--- src/rtl/dram_line_xfer.sv ---
// Purpose : moves whole 128-bit lines between the MA-stage data RAM line port
//           and an external memory bus, one multi-line command at a time.
//           Writeback copies RAM to external memory; fill copies external
//           memory into the RAM.
// Latency : cmd_busy rises the cycle after cmd_start. A writeback line takes
//           at least 3 cycles and a fill line at least 2. cmd_done is the
//           last busy cycle.
// Backpr. : ext_wready low holds WB_SEND with address and data frozen.
//           ext_rvalid low holds FL_RECV. cmd_start is ignored while busy.
//
// Optional feature: define DRAM_XFER_BOUND_CHK_EN to reject commands whose
// line range runs past the top of the RAM. The reject is a one-cycle cmd_err
// pulse and the engine stays idle. When the macro is not defined, cmd_err is
// tied low and the line address wraps to line 0.
//
// Ports:
//   clk, rst_n          clock; asynchronous active-low reset
//   cmd_*               command strobe, direction, first line and line count,
//                       plus the busy, done and err status outputs
//   cpu_stall           holds the CPU MA stage while the engine owns the RAM
//   ram_*_all           full-line read and write port of the data RAM.
//                       Read data arrives one cycle after ram_ren_all.
//   ext_w*              writeback channel (valid/ready, line address + data)
//   ext_r*              fill channel (valid/ready, line data)

module dram_line_xfer #(
    parameter int DWIDTH = 11
) (
    input  logic                clk,
    input  logic                rst_n,

    input  logic                cmd_start,
    input  logic                cmd_dir,
    input  logic [DWIDTH-3:0]   cmd_line_adr,
    input  logic [DWIDTH-2:0]   cmd_line_cnt,
    output logic                cmd_busy,
    output logic                cmd_done,
    output logic                cmd_err,
    output logic                cpu_stall,

    output logic [DWIDTH-3:0]   ram_radr_all,
    output logic                ram_ren_all,
    input  logic [127:0]        ram_rdata_all,
    output logic [DWIDTH-3:0]   ram_wadr_all,
    output logic [127:0]        ram_wdata_all,
    output logic                ram_wen_all,

    output logic                ext_wvalid,
    input  logic                ext_wready,
    output logic [DWIDTH-3:0]   ext_wadr,
    output logic [127:0]        ext_wdata,

    input  logic                ext_rvalid,
    output logic                ext_rready,
    input  logic [127:0]        ext_rdata
);

    localparam int LW = DWIDTH - 2;   // line address width
    localparam int CW = DWIDTH - 1;   // line count width; holds 0..2^LW

    typedef enum logic [2:0] {
        IDLE     = 3'd0,
        RD_REQ   = 3'd1,
        RD_CAP   = 3'd2,
        WB_SEND  = 3'd3,
        FL_RECV  = 3'd4,
        FL_WRITE = 3'd5,
        DONE     = 3'd6
    } state_t;

    state_t          state_q, state_d;
    logic [LW-1:0]   cur_adr_q, cur_adr_d;
    logic [CW-1:0]   remain_q, remain_d;
    logic [127:0]    line_buf_q, line_buf_d;

    // Address and count both advance as each line completes. The last line
    // is the one that sees remain_q == 1.
    logic [LW-1:0]   cur_adr_inc;
    logic [CW-1:0]   remain_dec;
    logic            last_line;

    assign cur_adr_inc = cur_adr_q + LW'(1);   // wraps modulo 2^LW
    assign remain_dec  = remain_q - CW'(1);
    assign last_line   = !(remain_q > CW'(1));

`ifdef DRAM_XFER_BOUND_CHK_EN
    // The sum can reach 2^LW-1 + 2^CW-1, so it needs DWIDTH bits to avoid
    // wrapping back under the limit.
    localparam int NLINES = 1 << LW;

    logic              err_q, err_d;
    logic [DWIDTH-1:0] bound_sum;
    logic              bound_bad;

    assign bound_sum = DWIDTH'(cmd_line_adr) + DWIDTH'(cmd_line_cnt);
    assign bound_bad = bound_sum > DWIDTH'(NLINES);
`endif

    // ------------------------------------------------------------------
    // State and datapath registers
    // ------------------------------------------------------------------
    always_ff @(posedge clk or negedge rst_n) begin
        if (!rst_n) begin
            state_q    <= IDLE;
            cur_adr_q  <= '0;
            remain_q   <= '0;
            line_buf_q <= '0;
`ifdef DRAM_XFER_BOUND_CHK_EN
            err_q      <= 1'b0;
`endif
        end else begin
            state_q    <= state_d;
            cur_adr_q  <= cur_adr_d;
            remain_q   <= remain_d;
            line_buf_q <= line_buf_d;
`ifdef DRAM_XFER_BOUND_CHK_EN
            err_q      <= err_d;
`endif
        end
    end

    // ------------------------------------------------------------------
    // Next-state logic and datapath updates
    // ------------------------------------------------------------------
    always_comb begin
        state_d    = state_q;
        cur_adr_d  = cur_adr_q;
        remain_d   = remain_q;
        line_buf_d = line_buf_q;
`ifdef DRAM_XFER_BOUND_CHK_EN
        err_d      = 1'b0;
`endif

        case (state_q)
            IDLE: begin
                if (cmd_start) begin
`ifdef DRAM_XFER_BOUND_CHK_EN
                    if (bound_bad) begin
                        // Rejected: only the error pulse is produced, nothing is latched.
                        err_d = 1'b1;
                    end else
`endif
                    begin
                        cur_adr_d = cmd_line_adr;
                        remain_d  = cmd_line_cnt;
                        if (cmd_line_cnt == '0) begin
                            state_d = DONE;
                        end else if (cmd_dir) begin
                            state_d = FL_RECV;
                        end else begin
                            state_d = RD_REQ;
                        end
                    end
                end
            end

            RD_REQ: begin
                state_d = RD_CAP;
            end

            RD_CAP: begin
                // Read data belongs to the RD_REQ issued in the previous cycle.
                line_buf_d = ram_rdata_all;
                state_d    = WB_SEND;
            end

            WB_SEND: begin
                if (ext_wready) begin
                    cur_adr_d = cur_adr_inc;
                    remain_d  = remain_dec;
                    state_d   = last_line ? DONE : RD_REQ;
                end
            end

            FL_RECV: begin
                if (ext_rvalid) begin
                    line_buf_d = ext_rdata;
                    state_d    = FL_WRITE;
                end
            end

            FL_WRITE: begin
                cur_adr_d = cur_adr_inc;
                remain_d  = remain_dec;
                state_d   = last_line ? FL_RECV_OR_DONE(last_line) : FL_RECV;
            end

            DONE: begin
                state_d = IDLE;
            end

            default: begin
                state_d = IDLE;
            end
        endcase
    end

    // Selects the state that follows a completed fill line.
    function automatic state_t FL_RECV_OR_DONE(input logic is_last);
        return is_last ? DONE : FL_RECV;
    endfunction

    // ------------------------------------------------------------------
    // Outputs, decoded from the registered state only. Address and data
    // buses are driven to zero outside the states that qualify them, which
    // keeps idle and reset values clean.
    // ------------------------------------------------------------------
    always_comb begin
        cmd_busy      = 1'b0;
        cmd_done      = 1'b0;
        ram_ren_all   = 1'b0;
        ram_radr_all  = '0;
        ram_wen_all   = 1'b0;
        ram_wadr_all  = '0;
        ram_wdata_all = '0;
        ext_wvalid    = 1'b0;
        ext_wadr      = '0;
        ext_wdata     = '0;
        ext_rready    = 1'b0;

        cmd_busy = (state_q != IDLE);

        case (state_q)
            RD_REQ: begin
                ram_ren_all  = 1'b1;
                ram_radr_all = cur_adr_q;
            end
            WB_SEND: begin
                ext_wvalid = 1'b1;
                ext_wadr   = cur_adr_q;
                ext_wdata  = line_buf_q;
            end
            FL_RECV: begin
                ext_rready = 1'b1;
            end
            FL_WRITE: begin
                ram_wen_all   = 1'b1;
                ram_wadr_all  = cur_adr_q;
                ram_wdata_all = line_buf_q;
            end
            DONE: begin
                cmd_done = 1'b1;
            end
            default: begin
            end
        endcase
    end

    assign cpu_stall = cmd_busy;

`ifdef DRAM_XFER_BOUND_CHK_EN
    assign cmd_err = err_q;
`else
    assign cmd_err = 1'b0;
`endif

endmodule

--- config.mk ---
export PLATFORM = ihp-sg13g2
export DESIGN_NAME = dram_line_xfer
export DESIGN_NICKNAME = d
export VERILOG_FILES = /design/src/rtl/dram_line_xfer.sv
export SDC_FILE = /design/constraint.sdc
export NUM_CORES = 1
export LEC_CHECK = 0
export ABC_AREA = 1
export BUFFER_PORTS_ARGS = -buffer_cell sg13g2_buf_2
export CAP_MARGIN = 10
export CORE_AREA = 24 24 208 211
export CTS_CLUSTER_SIZE = 6
export DETAILED_ROUTE_END_ITERATION = 10
export DIE_AREA = 0 0 232 235
export HOLD_SLACK_MARGIN = 0.03
export PLACE_DENSITY = 0.88
export SLEW_MARGIN = 20
export SYNTH_ARGS = -nofsm -noshare
export SYNTH_HDL_FRONTEND = slang
export SYNTH_SLANG_ARGS = --single-unit
--- constraint.sdc ---
create_clock -name clk -period 2.1 [get_ports clk]
set_clock_uncertainty 0.15 [all_clocks]
set_input_delay 0.21 -clock clk [delete_from_list [all_inputs] [get_ports clk]]
set_output_delay 0.21 -clock clk [all_outputs]
set_load 0.005 [all_outputs]
==> flow_summary.toml, run 1 <==
[placed_design]
port_buffers = 570
hpwl_um = 50100
dp.cells = 2014
routabilityCongestion = 0.652
dpl_cell_area_um2 = 22600

[setup_path]
reg2reg_depth = 9
critPathMaxFanout = 8
cp_top_family = "buffers and inverters"
crit_path_max_incr_delay_ns = 0.45
r2r-end = "line_buf_q[29]$_DFFE_PN0P_"
cp_common_cell = "buf_1"
path_depth = 9
worstPathArrival_ns = 2.19
crit_chain = "nor2_1 > nand2_2 > buf_8 > buf_1 > buf_1 > buf_1 > o21ai_1 > dlygate4sd3_1 > a21oi_1"
cp-start-kind = "flip-flop"
crit_path_end_kind = "flip-flop"
critPathBufInv = 5
worstReg2RegStart = "state_q[1]$_DFFE_PN0P_"
cp.required_ns = 2.17
cpMaxStageDelayCell = "dlygate4sd3_1"
crit_type = "reg2reg"
reg2reg_slack_ns = -0.02

[clock_tree]
clock_latency_ns = 0.37
cts_tree = "done"
root_buffer = "buf_8"
h-tree-depth = 5
path_clk_slew_ns = 0.03
cts_buffer_depth = 3
clock-sinks = 150
cts_buffers = 49

[detailed_routing]
drt-wirelength-per-cell_um = 35.6
drc_errors = 0
drt_wl_total_um = 83800
vias_per_cell = 6.50
routed-via-count = 15291
first_iter_violations = 1937
detail-route-antenna-nets = 0
first_pass_iters = 5

[cells_and_area]
multi_input_area_um2 = 7810
area_growth_pct = 70.3
fin_area_um2 = 28800
antenna_cells = 0
fin_nets = 2624
drive_gt1_share_pct = 28.7
register_area_um2 = 7350
fill_cells = 857
stdcell_count = 2351

[die]
rows = 48
die_h_um = 235
core_um2 = 33400
tap_cells = 0
initial_core_util_pct = 50.7
io_pins = 572
die_w_um = 232
die_area_um2 = 54500

[sta]
hold_viol_final = 0
worst_slack_ns = -0.0236
tightest_slew_ns = 0.376
period_minus_slack_ns = 2.12
finalCritPeriodShare_pct = 101
maxSlewViolCount = 0
tns_ns = -0.0236
drv_fanout = 1
setup_viol = 1
rsz0062_at_grt = "true"
maxSlewHeadroom_pct = 85.0
fmax_mhz = 471

[yosys]
synth_top_flop_cell = "dfrbpq_1"
syn_area_um2 = 16900
synth_area_leader_cell = "dfrbpq_1"
yosysWarnings = 1
synth.top_cell.area_share_pct = 43.4
ys_types = 26
postSynthAreaPerCell_um2 = 12.4
synth_most_common_cell = "nor2_1"
yosys-top-cells-count = "441 x nor2_1, 164 x inv_1, 151 x o21ai_1"
syn_nets = 1646
synth.area.top_cells = "dfrbpq_1 43%, nor2_1 19%, o21ai_1 8.1%, a21oi_1 7.6%, nand2b_1 7.1%"
postSynthCellCount = 1365
yosysSeqAreaShare_pct = 43.4
synth_seq_cells = 150

[global_routing]
grt_pass1_wl_um = 115000
grt_pass1_vias = 13980
antenna_found_initial = 0
grt-ovfl-total = 0
grt_use_total_pct = 18.8
grt_max_degree = 17

[job]
drv_cap = 0

[pwr]
powerDensity_nw_per_um2 = 630
power_leakage_nw = 665
ir_drop_v = 0.0131

[min_path]
worstHoldPathType = "in2reg"
holdCritStartpoint = "ext_wready"
hold_end = "state_q[2]$_DFFE_PN0P_"
min_path_cells = 3

[status]
status = "complete, but fails checks"
violations = "max-fanout violations, negative setup slack"
==> cell families after synthesis <==
| family | share of synthesized area [%] |
|---|---|
| other | 0.0429 |
| buffers and inverters | 10.5 |
| AOI/OAI and AO/OA | 16.2 |
| DFF | 43.4 |
| and+or+nand+nor | 29.8 |
==> sequential cells by signal (all words and copies together) (netlist names) <==
name,flops
cur_adr_q,9
line_buf_q,128
remain_q,10
state_q,3
==> cells in the final DEF (no fill, tap or decap), drive strengths merged <==
cell | Yosys | routed
tielo | 1 | 1
nor4 | 1 | 1
nor2 | 442 | 442
nand4 | 2 | 2
o21ai | 151 | 151
buf | 99 | 799
nand3 | 13 | 13
a22oi | 5 | 5
nand2b | 132 | 132
inv | 167 | 177
dlygate4sd3 | 0 | 276
a21oi | 144 | 144
nor2b | 3 | 3
and3 | 1 | 1
nand3b | 3 | 3
or2 | 1 | 1
nand2 | 43 | 43
dfrbpq | 150 | 150
nor3 | 7 | 7
==> power breakdown <==
group          internal, mW  switching, mW
clock network          2.27           1.09
logic                  3.46           4.86
registers              5.79          0.687
==> worst min-delay path, stage by stage <==
cell and delay [ns]:
buf_2 0.05, o21ai_1 0.19, a21oi_1 0.10
==> layer usage <==
layer / up-vias / wire length (µm) / GRT usage, %
Metal1: 6321 / - / -
Metal2: 7268 / 37700 / 47.6
Metal5: - / 304 / 0.0757
Metal4: 40 / 12900 / 4.53
Metal3: 1662 / 32900 / 25.9
==> worst max-delay path by stage <==
stage	start	endpoint	slack, ns
global placement	state_q[1]$_DFFE_PN0P_	ext_wdata[34]	0.36
finish	state_q[1]$_DFFE_PN0P_	line_buf_q[29]$_DFFE_PN0P_	-0.02
global route	state_q[1]$_DFFE_PN0P_	line_buf_q[29]$_DFFE_PN0P_	-0.04
floorplan	state_q[2]$_DFFE_PN0P_	cur_adr_q[1]$_DFFE_PN0P_	0.77
detailed placement	state_q[1]$_DFFE_PN0P_	ext_wdata[28]	0.29
CTS	state_q[2]$_DFFE_PN0P_	ext_wdata[117]	0.02
==> timing repair <==
| action | in CTS | in global routing |
|---|---|---|
| setup endpoints to repair | 16 | 87 |
| setup buffers | 2 | 0 |
| pin swaps | 1 | 0 |
| gates resized for setup | 1 | 35 |
| hold endpoints to repair | 149 | 0 |
| hold buffers | 276 | 0 |
==> area by class of cell <==
type	instances	area share, %
Timing Repair Buffer	1026	38.7
Multi-Input combinational cell	948	27.1
Sequential cell	150	25.5
Clock buffer	49	5.22
Inverter	167	3.23
Clock inverter	10	0.189
Tie cell	1	0.0252
==> through the flow <==
step / utilization, % / power (mW) / hold WS (ns) / worst slack [ns]
final: 86.4 / 18.2 / 0.111 / -0.0236
after global routing: 86.4 / 18.9 / 0.0837 / -0.0446
after CTS: 86.1 / 16.8 / 0.0651 / 0.0161
after detailed placement: 67.8 / 12.4 / 0.142 / 0.294
after global placement: 67.8 / 12.1 / 0.137 / 0.357
after floorplan: - / 9.71 / 0.122 / 0.772
Note: power is estimated with default switching activity, not from simulation.
==> run 2, diff against run 1 <==
--- a/config.mk
+++ b/config.mk
@@ -8,10 +8,10 @@
 export ABC_AREA = 1
 export BUFFER_PORTS_ARGS = -buffer_cell sg13g2_buf_2
 export CAP_MARGIN = 10
-export CORE_AREA = 24 24 208 211
+export CORE_AREA = 24 24 199 220
 export CTS_CLUSTER_SIZE = 6
 export DETAILED_ROUTE_END_ITERATION = 10
-export DIE_AREA = 0 0 232 235
+export DIE_AREA = 0 0 223 244
 export HOLD_SLACK_MARGIN = 0.03
 export PLACE_DENSITY = 0.88
 export SLEW_MARGIN = 20
==> flow_summary.toml, run 2 (same netlist as run 1, synthesis figures left out) <==
[global_routing]
gr-usage-metal4_pct = 5.68
grt.busiest_layer = "Metal2"
grt_pass1_vias = 14112
grt_max_degree = 17
grt_use_total_pct = 19.3
grt_pass1_wl_um = 116000
antenna_found_initial = 0
grtUsagemetal3_pct = 25.6
grt-ovfl-total = 0
grt_use_metal2_pct = 49.0

[sta]
finalCritPeriodShare_pct = 97.6
worst_slack_ns = 0.0512
period_minus_slack_ns = 2.05
tightest_slew_ns = 0.476
fmax_mhz = 488
drv_fanout = 1
setup_viol = 0
maxSlewViolCount = 0
maxSlewHeadroom_pct = 81.0
hold_viol_final = 0
tns_ns = 0

[status]
violations = "max-fanout violations"
status = "complete, but fails checks"

[detailed_routing]
drc_errors = 0
drt-metal2-wl_um = 37200
detail-route-antenna-nets = 0
route.metal4.wl_um = 13600
first_iter_violations = 1994
routed-via-count = 15246
drt-wirelength-per-cell_um = 35.2
vias_per_cell = 6.47
drt_wl_total_um = 83000
wl_metal3_um = 32000
first_pass_iters = 5

[die]
die_w_um = 223
die_h_um = 244
io_pins = 572
initial_core_util_pct = 50.2
core_um2 = 33700
die_area_um2 = 54400
rows = 51
tap_cells = 0

[placed_design]
port_buffers = 570
routabilityCongestion = 0.629
place_ws_ns = 0.338
hpwl_um = 49900
dp.cells = 2018

[setup_path]
critPathBufInv = 5
cp.required_ns = 2.18
path_depth = 10
critPathMaxFanout = 8
cp_top_family = "buffers and inverters"
cp_common_cell = "buf_2"
crit_path_max_incr_delay_ns = 0.44
cpMaxStageDelayCell = "dlygate4sd3_1"
crit_chain = "nor2_2 > nand2_2 > buf_2 > buf_2 > buf_2 > buf_2 > nand2b_1 > o21ai_1 > dlygate4sd3_1 > a21oi_1"
crit_type = "reg2reg"
crit_path_end_kind = "flip-flop"
reg2reg_depth = 10
cp-start-kind = "flip-flop"
worstPathArrival_ns = 2.13

[clock_tree]
clock_latency_ns = 0.37
h-tree-depth = 5
cts_tree = "done"
cts_buffers = 49
path_clk_slew_ns = 0.03
root_buffer = "buf_8"
clock-sinks = 150
cts_buffer_depth = 3

[min_path]
min_path_cells = 4
worstHoldPathType = "in2reg"

[cells_and_area]
area_growth_pct = 70.2
antenna_cells = 0
fin_nets = 2631
final_util_pct = 85.5
layout_commonest_cell = "buf_2"
mostFrequentLayoutCells = "606 x buf_2, 440 x nor2_1, 278 x dlygate4sd3_1, 173 x inv_1, 151 x o21ai_1"
top_regs = "line_buf_q x128, remain_q x10, cur_adr_q x9"
stdcell_count = 2358
top_register = "line_buf_q"
drive_gt1_share_pct = 28.5
largest_register_ffs = 128

[pwr]
ir_drop_v = 0.00989
power_leakage_nw = 690
powerDensity_nw_per_um2 = 628

[job]
drv_cap = 0
-- run 2: changes by cell type in the layout (fill, tap and decap cells not counted), moves of 4 or more --
| cell | change |
|---|---|
| nor2_1 | +4 |
| buf_4 | -7 |
| buf_1 | +4 |
| buf_2 | +10 |
| nor2_2 | -4 |
-- run 2: repair_timing --
item                       in CTS  in global routing
hold endpoints to repair      152                  0
setup buffers                   0                  3
gates resized for setup         0                 31
setup endpoints to repair       0                170
hold buffers                  278                  0
-- run 2: layout make-up --
class                           count  area [µm²]
Clock inverter                     10        54.4
Inverter                          167         931
Fill cell                         876        4880
Clock buffer                       49        1500
Tie cell                            1        7.26
Sequential cell                   150        7350
Timing Repair Buffer             1033       11200
Multi-Input combinational cell    948        7790
-- run 2: final timing paths --
| check | start | end | slack (ns) |
|---|---|---|---|
| max | state_q[1]$_DFFE_PN0P_ | line_buf_q[98]$_DFFE_PN0P_ | 0.05 |
| min | ext_wready | state_q[2]$_DFFE_PN0P_ | 0.09 |
| max reg2reg | state_q[1]$_DFFE_PN0P_ | line_buf_q[98]$_DFFE_PN0P_ | 0.05 |
| min reg2reg | line_buf_q[102]$_DFFE_PN0P_ | line_buf_q[102]$_DFFE_PN0P_ | 0.16 |
| max in group asynchronous | rst_n | line_buf_q[31]$_DFFE_PN0P_ | 0.79 |
| min in group asynchronous | rst_n | remain_q[7]$_DFFE_PN0P_ | 0.35 |
-- run 2: worst reg2reg max path, stage delays in order, from the launching register on --
cell and delay, ns:
dfrbpq_1 0.27, nor2_2 0.08, nand2_2 0.07, buf_2 0.15, buf_2 0.15, buf_2 0.15, buf_2 0.15, nand2b_1 0.12
o21ai_1 0.09, dlygate4sd3_1 0.44, a21oi_1 0.09
-- run 2: report_power, final --
part           total, mW  internal (mW)  switching, mW
clock               3.35           2.27           1.08
sequential          6.47           5.78          0.691
combinational       8.27           3.42           4.85
total               18.1           11.5           6.62
-- run 2: routing by layer --
| layer | vias up | share of wire (%) |
|---|---|---|
| Metal1 | 6337 | - |
| Metal2 | 7172 | 45 |
| Metal3 | 1708 | 39 |
| Metal4 | 29 | 16 |
| Metal5 | - | 0.17 |
-- run 2: per-stage QoR --
stage / total power, mW / hold slack (ns) / cell area, µm²
6_report: 18.1 / 0.0875 / 28800
5_1_grt: 18.8 / 0.0830 / 28800
4_1_cts: 16.8 / 0.0637 / 28700
3_5_place_dp: 12.4 / 0.143 / 22600
3_3_place_gp: 12.1 / 0.134 / 22600
2_1_floorplan: 9.71 / 0.122 / 16900
==> run 3, diff against run 2 <==
--- a/config.mk
+++ b/config.mk
@@ -13,7 +13,7 @@
 export DETAILED_ROUTE_END_ITERATION = 10
 export DIE_AREA = 0 0 223 244
 export HOLD_SLACK_MARGIN = 0.03
-export PLACE_DENSITY = 0.88
+export PLACE_DENSITY = 0.95
 export SLEW_MARGIN = 20
 export SYNTH_ARGS = -nofsm -noshare
 export SYNTH_HDL_FRONTEND = slang
==> constraint.sdc (replaced) <==
create_clock -name clk -period 2.1 [get_ports clk]
set_clock_uncertainty 0.15 [all_clocks]
set_input_delay 0.315 -clock clk [delete_from_list [all_inputs] [get_ports clk]]
set_output_delay 0.315 -clock clk [all_outputs]
set_load 0.005 [all_outputs]
==> flow_summary.toml, run 3 (same netlist as run 1, synthesis figures left out) <==
[sta]
tightest_slew_ns = 0.378
drv_fanout = 1
period_minus_slack_ns = 2.00
maxSlewViolCount = 0
tns_ns = 0
maxSlewHeadroom_pct = 84.9
finalCritPeriodShare_pct = 95.3
hold_viol_final = 0
setup_viol = 0
fmax_mhz = 500

[pwr]
power_leakage_nw = 796
swShare_pct = 34.5
p_int_mw = 10.5
p_clk_share_pct = 20.2
powerDensity_nw_per_um2 = 642
p_switching_mw = 5.54
ir_drop_v = 0.0120
seqPwrFrac_pct = 39.3
pwr-share-comb_pct = 40.4

[status]
status = "complete, but fails checks"
violations = "max-fanout violations"

[die]
core_um2 = 33700
die_h_um = 244
io_pins = 572
initial_core_util_pct = 50.2
rows = 51
die_area_um2 = 54400
tap_cells = 0
die_w_um = 223

[cells_and_area]
fill_cells = 1377
layout_commonest_cell = "buf_2"
area_growth_pct = 47.9
drive_gt1_share_pct = 31.2
top_regs = "line_buf_q x128, remain_q x10, cur_adr_q x9"
antenna_cells = 0
mostFrequentLayoutCells = "585 x buf_2, 438 x nor2_1, 173 x inv_1, 162 x buf_1, 151 x o21ai_1"
largest_register_ffs = 128
fin_nets = 2398
stdcell_count = 2125
top_register = "line_buf_q"

[clock_tree]
clock-sinks = 150
clock_latency_ns = 0.37
h-tree-depth = 5
path_clk_slew_ns = 0.03
root_buffer = "buf_8"
cts_buffer_depth = 3
cts_buffers = 49
cts_tree = "done"

[global_routing]
grt_pass1_wl_um = 88200
grt-ovfl-total = 0
antenna_found_initial = 0
grt_use_total_pct = 14.5
grt_pass1_vias = 11896
grt_max_degree = 17

[detailed_routing]
vias_per_cell = 5.81
drt-metal2-wl_um = 30600
route.metal4.wl_um = 4760
detail-route-antenna-nets = 0
routed-via-count = 12356
drc_errors = 0
first_iter_violations = 1171
drt-wirelength-per-cell_um = 29.2
drt_wl_total_um = 62000
first_pass_iters = 5
wl_metal3_um = 26600

[setup_path]
cp-start-kind = "flip-flop"
worstPathArrival_ns = 1.54
cp.required_ns = 1.63
crit_type = "reg2out"
cpMaxStageDelayCell = "dfrbpq_1"
crit_path_end_kind = "primary output"
critPathMaxFanout = 6
crit_chain = "inv_1 > nor3_2 > inv_4 > buf_4 > buf_1 > buf_1 > nor2_1 > buf_2"
cp_common_cell = "buf_1"
crit_path_max_incr_delay_ns = 0.23

[placed_design]
hpwl_um = 50300
dp.cells = 2026
port_buffers = 570
routabilityCongestion = 0.639

[job]
drv_cap = 0

[min_path]
worstHoldPathType = "in2reg"
-- run 3: path summary, 6_finish.rpt --
path / startpoint / to / slack, ns / cells after the start
worst max-delay path: state_q[0]$_DFFE_PN0P_ / ram_wdata_all[16] / 0.1 / 8
worst min-delay path: ext_rdata[69] / line_buf_q[69]$_DFFE_PN0P_ / 0.05 / 3
worst max register to register: state_q[2]$_DFFE_PN0P_ / cur_adr_q[4]$_DFFE_PN0P_ / 0.19 / 10
worst min register to register: line_buf_q[5]$_DFFE_PN0P_ / line_buf_q[5]$_DFFE_PN0P_ / 0.15 / 2
max in group asynchronous: rst_n / cur_adr_q[0]$_DFFE_PN0P_ / 1.18 / 3
min in group asynchronous: rst_n / line_buf_q[119]$_DFFE_PN0P_ / 0.16 / 2
-- run 3: metrics by stage --
step                utilization, %  power (mW)  area (µm²)  hold WS, ns  setup WS (ns)
global route                  74.3        17.0       25000       0.0323       -0.00422
CTS                           74.0        15.9       24900       0.0301        0.00551
global placement              67.5        12.2       22700        0.134          0.390
finish                        74.3        16.1       25000       0.0456         0.0996
detailed placement            67.5        12.5       22700        0.143          0.285
floorplan                        -        9.71       16900        0.122          0.772
-- run 3: area by class of cell --
class,instances,area (µm²),area share (%)
timing repair buffer,800,7380,29.5
clock buffer,49,1500,6.01
multi-input combinational,948,7790,31.2
sequential,150,7350,29.4
tie,1,7.26,0.0290
inverter,167,931,3.72
clock inverter,10,54.4,0.218
-- run 3: power groups by stage --
stage                     clock network [mW]  registers (mW)  logic, mW
after detailed placement                   0            6.31       6.16
after floorplan                            0            6.13       3.58
after CTS                               3.27            6.30       6.28
after global placement                     0            6.27       5.89
final                                   3.25            6.32       6.50
after global routing                    3.40            6.41       7.17
-- run 3: what timing repair did --
action | 4_1_cts | 5_1_grt
hold buffers | 37 | 1
pin swaps | 1 | 2
hold endpoints to repair | 37 | 1
setup buffers | 1 | 1
endpoints found under the setup margin | 22 | 113
gates resized for setup | 3 | 24
-- run 3: worst max-delay path: cells and delay by family (launching register included) --
kind | cells | cell delay, ns
buf+inv | 6 | 0.68
simple gates | 2 | 0.25
flops | 1 | 0.23
-- run 3: routing by layer --
metal | up-vias | share of wire (%) | track usage [%]
Metal1 | 5873 | - | -
Metal5 | - | 0.13 | 0
Metal2 | 5788 | 49 | 36.7
Metal4 | 8 | 7.7 | 1.27
Metal3 | 687 | 43 | 21.7
